### config.mk
export PLATFORM = ihp-sg13g2
export DESIGN_NAME = fft_out_reorder
export DESIGN_NICKNAME = d
export VERILOG_FILES = /design/src/rtl/fft_out_reorder.sv
export SDC_FILE = /design/constraint.sdc
export NUM_CORES = 2
export LEC_CHECK = 0
export BUFFER_PORTS_ARGS = -buffer_cell sg13g2_buf_2
export CAP_MARGIN = 10
export CORE_ASPECT_RATIO = 0.75
export CORE_MARGIN = 20
export CORE_UTILIZATION = 46
export CTS_CLUSTER_SIZE = 4
export DETAILED_ROUTE_END_ITERATION = 8
export PLACE_DENSITY = 0.74
export SLEW_MARGIN = 20
export SYNTH_ARGS = -nofsm -noshare
export SYNTH_HDL_FRONTEND = slang
export SYNTH_SLANG_ARGS = --single-unit
export TNS_END_PERCENT = 20
### constraint.sdc
create_clock -name clk -period 1.8 [get_ports clk]
set_input_delay 0.36 -clock clk [delete_from_list [all_inputs] [get_ports clk]]
set_output_delay 0.36 -clock clk [all_outputs]
set_load 0.05 [all_outputs]
### src/rtl/fft_out_reorder.sv
// Natural-order reorder buffer behind the last SDF stage of a 32-point FFT; ping-pong banks, first bin out 2 cycles after the last write.
// Optional build macro REORDER_ROUND_EN rounds out_r/out_i to integers in the output register stage.
module fft_out_reorder #(
  parameter int N     = 32,
  parameter int LOG2N = 5,
  parameter int DW    = 18,
  parameter int FRAC  = 6
) (
  input  logic             clk,
  input  logic             rst,
  input  logic             in_valid,
  input  logic             in_sof,
  input  logic [DW-1:0]    in_r,
  input  logic [DW-1:0]    in_i,
  output logic             out_valid,
  output logic [DW-1:0]    out_r,
  output logic [DW-1:0]    out_i,
  output logic [LOG2N-1:0] out_idx,
  output logic             err_sof
);

`ifdef REORDER_ROUND_EN
  localparam bit ROUND_EN = 1'b1;
`else
  localparam bit ROUND_EN = 1'b0;
`endif

  typedef enum logic {RD_IDLE, RD_RUN} rd_state_t;

  logic [2*DW-1:0]  mem [2*N];
  logic [LOG2N-1:0] wr_cnt, wr_k, wr_addr;
  logic             wr_bank, started, wr_acc, wr_done, overrun;
  logic [1:0]       full;
  logic             rd_bank, rd_run, rd_last, rd_bank_ready, oth_bank_ready;
  logic [LOG2N-1:0] rd_addr;
  logic [2*DW-1:0]  rd_dat;
  rd_state_t        state, state_nx;

  function automatic logic [DW-1:0] fmt(input logic [DW-1:0] x);
    logic [DW-1:0] s;
    s = x + DW'(1 << (FRAC - 1));
    if (!ROUND_EN) return x;
    // Only a non-negative input can wrap when adding one half.
    if (!x[DW-1] && s[DW-1]) return {1'b0, {(DW-1-FRAC){1'b1}}, {FRAC{1'b0}}};
    return {s[DW-1:FRAC], {FRAC{1'b0}}};
  endfunction

  always_comb begin
    wr_k = in_sof ? '0 : wr_cnt;
    for (int b = 0; b < LOG2N; b++) wr_addr[b] = wr_k[LOG2N-1-b];
    wr_acc  = in_valid && (started || in_sof) && !full[wr_bank];
    overrun = in_valid && full[wr_bank];
    wr_done = wr_acc && (&wr_k);
  end

  always_ff @(posedge clk) begin
    if (rst) begin
      wr_cnt  <= '0;
      wr_bank <= 1'b0;
      started <= 1'b0;
      err_sof <= 1'b0;
    end else begin
      if (wr_acc && in_sof) started <= 1'b1;
      if (wr_acc) begin
        wr_cnt <= wr_done ? '0 : wr_k + 1'b1;
        if (wr_done) wr_bank <= ~wr_bank;
      end
      if ((wr_acc && in_sof && wr_cnt != '0) || overrun) err_sof <= 1'b1;
    end
  end

  always_ff @(posedge clk) begin
    if (wr_acc) mem[{wr_bank, wr_addr}] <= {in_r, in_i};
  end

  always_ff @(posedge clk) begin
    if (rst) begin
      full <= '0;
    end else begin
      for (int b = 0; b < 2; b++) begin
        if (wr_done && wr_bank == b[0])      full[b] <= 1'b1;
        else if (rd_last && rd_bank == b[0]) full[b] <= 1'b0;
      end
    end
  end

  // A bank completing this cycle counts as ready so the drain starts one cycle sooner.
  always_comb begin
    rd_bank_ready  = full[rd_bank]  || (wr_done && wr_bank == rd_bank);
    oth_bank_ready = full[~rd_bank] || (wr_done && wr_bank != rd_bank);
    rd_last        = rd_run && (&rd_addr);
  end

  always_ff @(posedge clk) begin
    if (rst) state <= RD_IDLE;
    else     state <= state_nx;
  end

  always_comb begin
    state_nx = state;
    case (state)
      RD_IDLE: if (rd_bank_ready) state_nx = RD_RUN;
      RD_RUN:  if (&rd_addr) state_nx = oth_bank_ready ? RD_RUN : RD_IDLE;
      default: state_nx = RD_IDLE;
    endcase
  end

  always_comb begin
    rd_run = (state == RD_RUN);
  end

  always_ff @(posedge clk) begin
    if (rst) begin
      rd_addr <= '0;
      rd_bank <= 1'b0;
    end else if (rd_run) begin
      rd_addr <= rd_addr + 1'b1;
      if (rd_last) rd_bank <= ~rd_bank;
    end
  end

  assign rd_dat = mem[{rd_bank, rd_addr}];

  always_ff @(posedge clk) begin
    if (rst) begin
      out_valid <= 1'b0;
      out_idx   <= '0;
      out_r     <= '0;
      out_i     <= '0;
    end else begin
      out_valid <= rd_run;
      out_idx   <= rd_run ? rd_addr : '0;
      out_r     <= rd_run ? fmt(rd_dat[2*DW-1:DW]) : '0;
      out_i     <= rd_run ? fmt(rd_dat[DW-1:0]) : '0;
    end
  end

endmodule

* Yosys cells after proc, flatten, opt, wreduce, memory -nomap -nowiden *
Memory sizes are Yosys's and may differ from the RTL's. A register that Yosys moved wholly into a read port is not among the register bits.
Index checks and enable logic that the tools add are counted.
Widths: inputs -> output; s select.

operators by class
  add/sub/neg operators = 2
  $mul = 0
  div/mod/pow operators = 0
  magnitude comparators = 3
  equal/unequal tests = 2
  shift operators = 0
  muxes and demuxes = 18
  bitwise gates (word level) = 3
  reductions and logical operators = 26

operators by type and width
  kind                 number
  $mux 1               15
  $logic_and 1x1->1    13
  $add 5x1->5 const B  2
  $mux 5               2
  $reduce_and 5->1     2
  $lt 1x2->1 const B   3
  $reduce_bool 5->1    1
  $logic_or 1x1->1     4
  $reduce_and 2->1     2
  $reduce_bool 2->1    2
  $not 1->1            3
  $pmux 1 s2           1
  $reduce_or 2->1      1
  $eq 1x1->1           1
  $logic_not 1->1      1
  $ne 1x1->1           1

word-level totals
  register bits = 23
  latch bits = 0
  bits in writable memories = 2,304
  ROM bits = 0
  bits of input ports = 40
  output and inout port bits = 43
  word-level logic and storage cells = 66
  memories kept = 1

memories
  name  words  bits a word  read ports  clocked after Yosys merged registers in  wr ports  RTL line  text
  mem   64     36           1           1                                        1         30        logic [2*DW-1:0] mem [2*N];

* Logic depth before layout (Yosys ltp) *
  depth after elaboration = 10
  depth in mapped cells = 11
  gate-level depth less buffers = 8

* Least setup slack after synthesis *
Ideal clock, no wire load.

  path type = input to register
  from = input in_sof
  to = memory mem[31][27] (netlist bit)
  setup time = 0.118 ns
  data arrival time = 1.428 ns
  data required time = 1.682 ns
  slack = 0.254 ns
  stages = 11
  buffers on the path = 6
  cell sequence = buf_16 > nand3b_1 > buf_4 > nor4_2 > buf_8 > nand3_1 > nand2b_1 > buf_4 > buf_16 > buf_16 > mux2_1

on the way
  cells in the longest elaborated chain, start to end = 5
  elaborated cells on any way between the ends = 6
  those cells by class = mux (3); reduce/logical (3)

ends and longest elaborated chain
  item                             RTL line  text
  from (decl)                      12        input logic in_sof,
  $logic_or 1x1->1                 51        wr_acc = in_valid && (started || in_sof) && !full[wr_bank];
  $logic_and 1x1->1 (2 in series)  51
  $mux 1                           73        if (wr_acc) mem[{wr_bank, wr_addr}] <= {in_r, in_i};
  $mux 1 (implied by the code)     73
  to (decl)                        30

Several ways; a longest one is shown, not always the timed one.

==> reports/summary.txt <==
Setup WS post-layout = -346 ps
skew final = 15.9 ps
total power = 160 mW
max-fanout violation count = 9
finished layout cell area = 0.262 mm2
period utilization = 119%
ys flop type = dfrbpq_1
GRT Total Usage = 11.0%
first-pass GRT wire length = 632 mm
Cell Rows = 151
DR vias = 66538
RePlAce Congestion = 0.468
final WL = 440 mm
critical path data required time = 2100 ps
syn avg cell area = 29.2 um2
Metal3 wire len = 209 mm
die height = 615 um
Seq cells post-synth = 2363
placed cell area = 0.225 mm2
Net Switching = 24.7 mW
H-tree depth = 7
status = finished, violations left
Slew Viols, Final = 0
Final TNS setup = -4380 ps
final-report hold violation count = 0
DR WL Metal4 = 7.87 mm
CTS Sinks = 2363
Layout Nets = 10778
sequential share of the synthesized area = 57.1%
drt wl/cell = 40.8 um
die area = 0.496 mm2
Post-DRT Antenna Nets = 0
PD cells = 611 mW/mm2
Register Area = 0.116 mm2
CTS max path bufs = 4
CTS Buf Count = 728
Port Buffer Count = 82
vias in the first global route = 73370
Highest Signal Layer = Metal5
Tap Count = 0
crit path time final = 2150 ps
Synth area leaders = dfrbpq_1 57%, mux2_1 21%, mux4_1 12%
Yosys Warn Count = 1
WS Path Type = reg2reg
largest net degree at the start of global routing = 17
dpl ws = -648 ps
1st-iter DRT viols = 3040
Starting Density = 46.4%
worst-margin pin slew = 817 ps
Clk network pwr share = 53.0%
Gate power share = 2.1%
Netlist Area Pre-Place = 0.203 mm2
Distinct cells, synth = 40
DRC violations left = 0
fraction of layout cells with a size suffix above 1 = 16.4%
Worst-path clk slew = 20 ps
Fmax = 0.466 GHz
Mapped Cells = 6933
unrepaired setup endpoints after global routing = true
Worst setup EP type = register
Via density = 6.17
Post-synth top cells = 2363 x dfrbpq_1, 2292 x mux2_1, 624 x mux4_1
HP Class = in2reg
CP arrival = 2450 ps
core area = 0.437 mm2
wire length on Metal2 = 223 mm
Final setup viols = 29
CP Launch Type = register
CP Max Fanout = 4
Clock Tree Root = buf_16
P_int = 135 mW
Layout area overhead = 29.4%
failing checks = fanout limit, setup timing
DP Cell Count = 9974
Synth top area share = 57.1%
I/O pin total = 83
P_leak = 13600 nW
R2R Setup Slk = -350 ps
final std cells w/o fill = 10788
Reg power frac = 44.9%
Clk Latency, worst-skew pair = 480 ps
Max rail drop VDD = 26.5 mV
Die X = 807 um
placed wire-length estimate = 318 mm
grt total ovfl = 0
multi-input logic area = 0.0735 mm2
antenna violations before repair = 6
max_slew headroom = 67.4%
number of max-cap violations = 0
count leader, synth = dfrbpq_1
Synth area leader = dfrbpq_1
Fill cells = 18989
CTS tree = built
Initial DRT Pass Iterations = 5
Net Sw Frac = 15.4%
stage by stage:
stage                     util, %  hold slack, ps
final                        60.0             161
after global routing         60.0            19.2
after detailed placement     51.6             308
after global placement       51.6             304
after floorplan                 -             291
after CTS                    59.8           0.373
path summary, 6_finish.rpt:
kind,startpoint,to,depth (start not counted)
max reg2reg,rd_addr[0]$_SDFFE_PP0P_,out_r[5]$_SDFF_PP0_,10
max,rd_addr[0]$_SDFFE_PP0P_,out_r[5]$_SDFF_PP0_,10
min,in_r[8],mem[39][26]$_DFFE_PP_,2
min reg2reg,mem[57][3]$_DFFE_PP_,mem[57][3]$_DFFE_PP_,1
worst max-delay path, cell delays in order (launching register included):
cell,delay [ps]
dfrbpq_2,200
buf_16,80
buf_16,70
buf_16,70
buf_16,70
buf_1,80
mux4_1,280
and4_1,120
a21o_1,110
o21ai_1,630
nand3_1,240
final cells by class:
class,instances,share of cell area (%)
Multi-Input combinational cell,3740,28.0
Inverter,19,0.0408
Sequential cell,2363,44.1
Tie cell,2363,6.54
Clock buffer,777,13.4
Antenna cell,2,0.00415
Timing Repair Buffer,1523,7.82
Clock inverter,1,0.00207
cell families (layout without fill, tap and decap cells):
logic type / Yosys count / after routing / synth area share, %
AO/OA/AOI/OAI: 229 / 229 / 1.14
XOR/XNOR: 6 / 6 / 0.0430
other: 1 / 2365 / 0.00358
buffers and inverters: 829 / 2320 / 6.68
AND/OR/NAND/NOR: 558 / 558 / 2.51
multiplexers: 2947 / 2947 / 32.5
flip-flops: 2363 / 2363 / 57.1
cells in the final DEF, fill, tap and decap left out, types with 131 or more instances in the layout:
cell type	instances
mux2_1	2292
nand3_1	131
buf_1	650
tiehi	2363
mux4_1	624
dfrbpq_1	2359
buf_4	197
buf_8	319
buf_2	294
buf_16	836
power by group through the flow:
stage / Sequential, mW / Clock [mW] / Combinational [mW]
final: 72.0 / 84.9 / 3.30
after global routing: 72.0 / 87.2 / 3.60
after CTS: 72.0 / 84.7 / 3.16
after detailed placement: 72.5 / 0 / 3.12
after global placement: 72.4 / 0 / 3.07
after floorplan: 72.4 / 0 / 2.00
routing by layer:
metal | global-route usage, % | up-vias
Metal5 | 0 | -
Metal4 | 0.249 | 6
Metal3 | 19.3 | 940
Metal2 | 24.9 | 32067
Metal1 | - | 33525
state kept, by name (all words and copies together) (netlist names):
| signal | count |
|---|---|
| err_sof | 1 |
| full | 2 |
| mem | 2304 |
| out_i | 18 |
| out_idx | 5 |
| out_r | 18 |
| out_valid | 1 |
| rd_addr | 5 |
| rd_bank | 1 |
| rd_run | 1 |
| started | 1 |
| wr_bank | 1 |
| wr_cnt | 5 |
repair_timing:
| action | in CTS | in global routing |
|---|---|---|
| endpoints found under the setup margin | 21 | 113 |
| pin swaps | 25 | 41 |
| hold buffers | 4 | 0 |
| setup buffers | 21 | 13 |
| hold endpoints to repair | 9 | 0 |
| resized for setup | 117 | 71 |
Note: power is estimated with default switching activity, not from simulation.
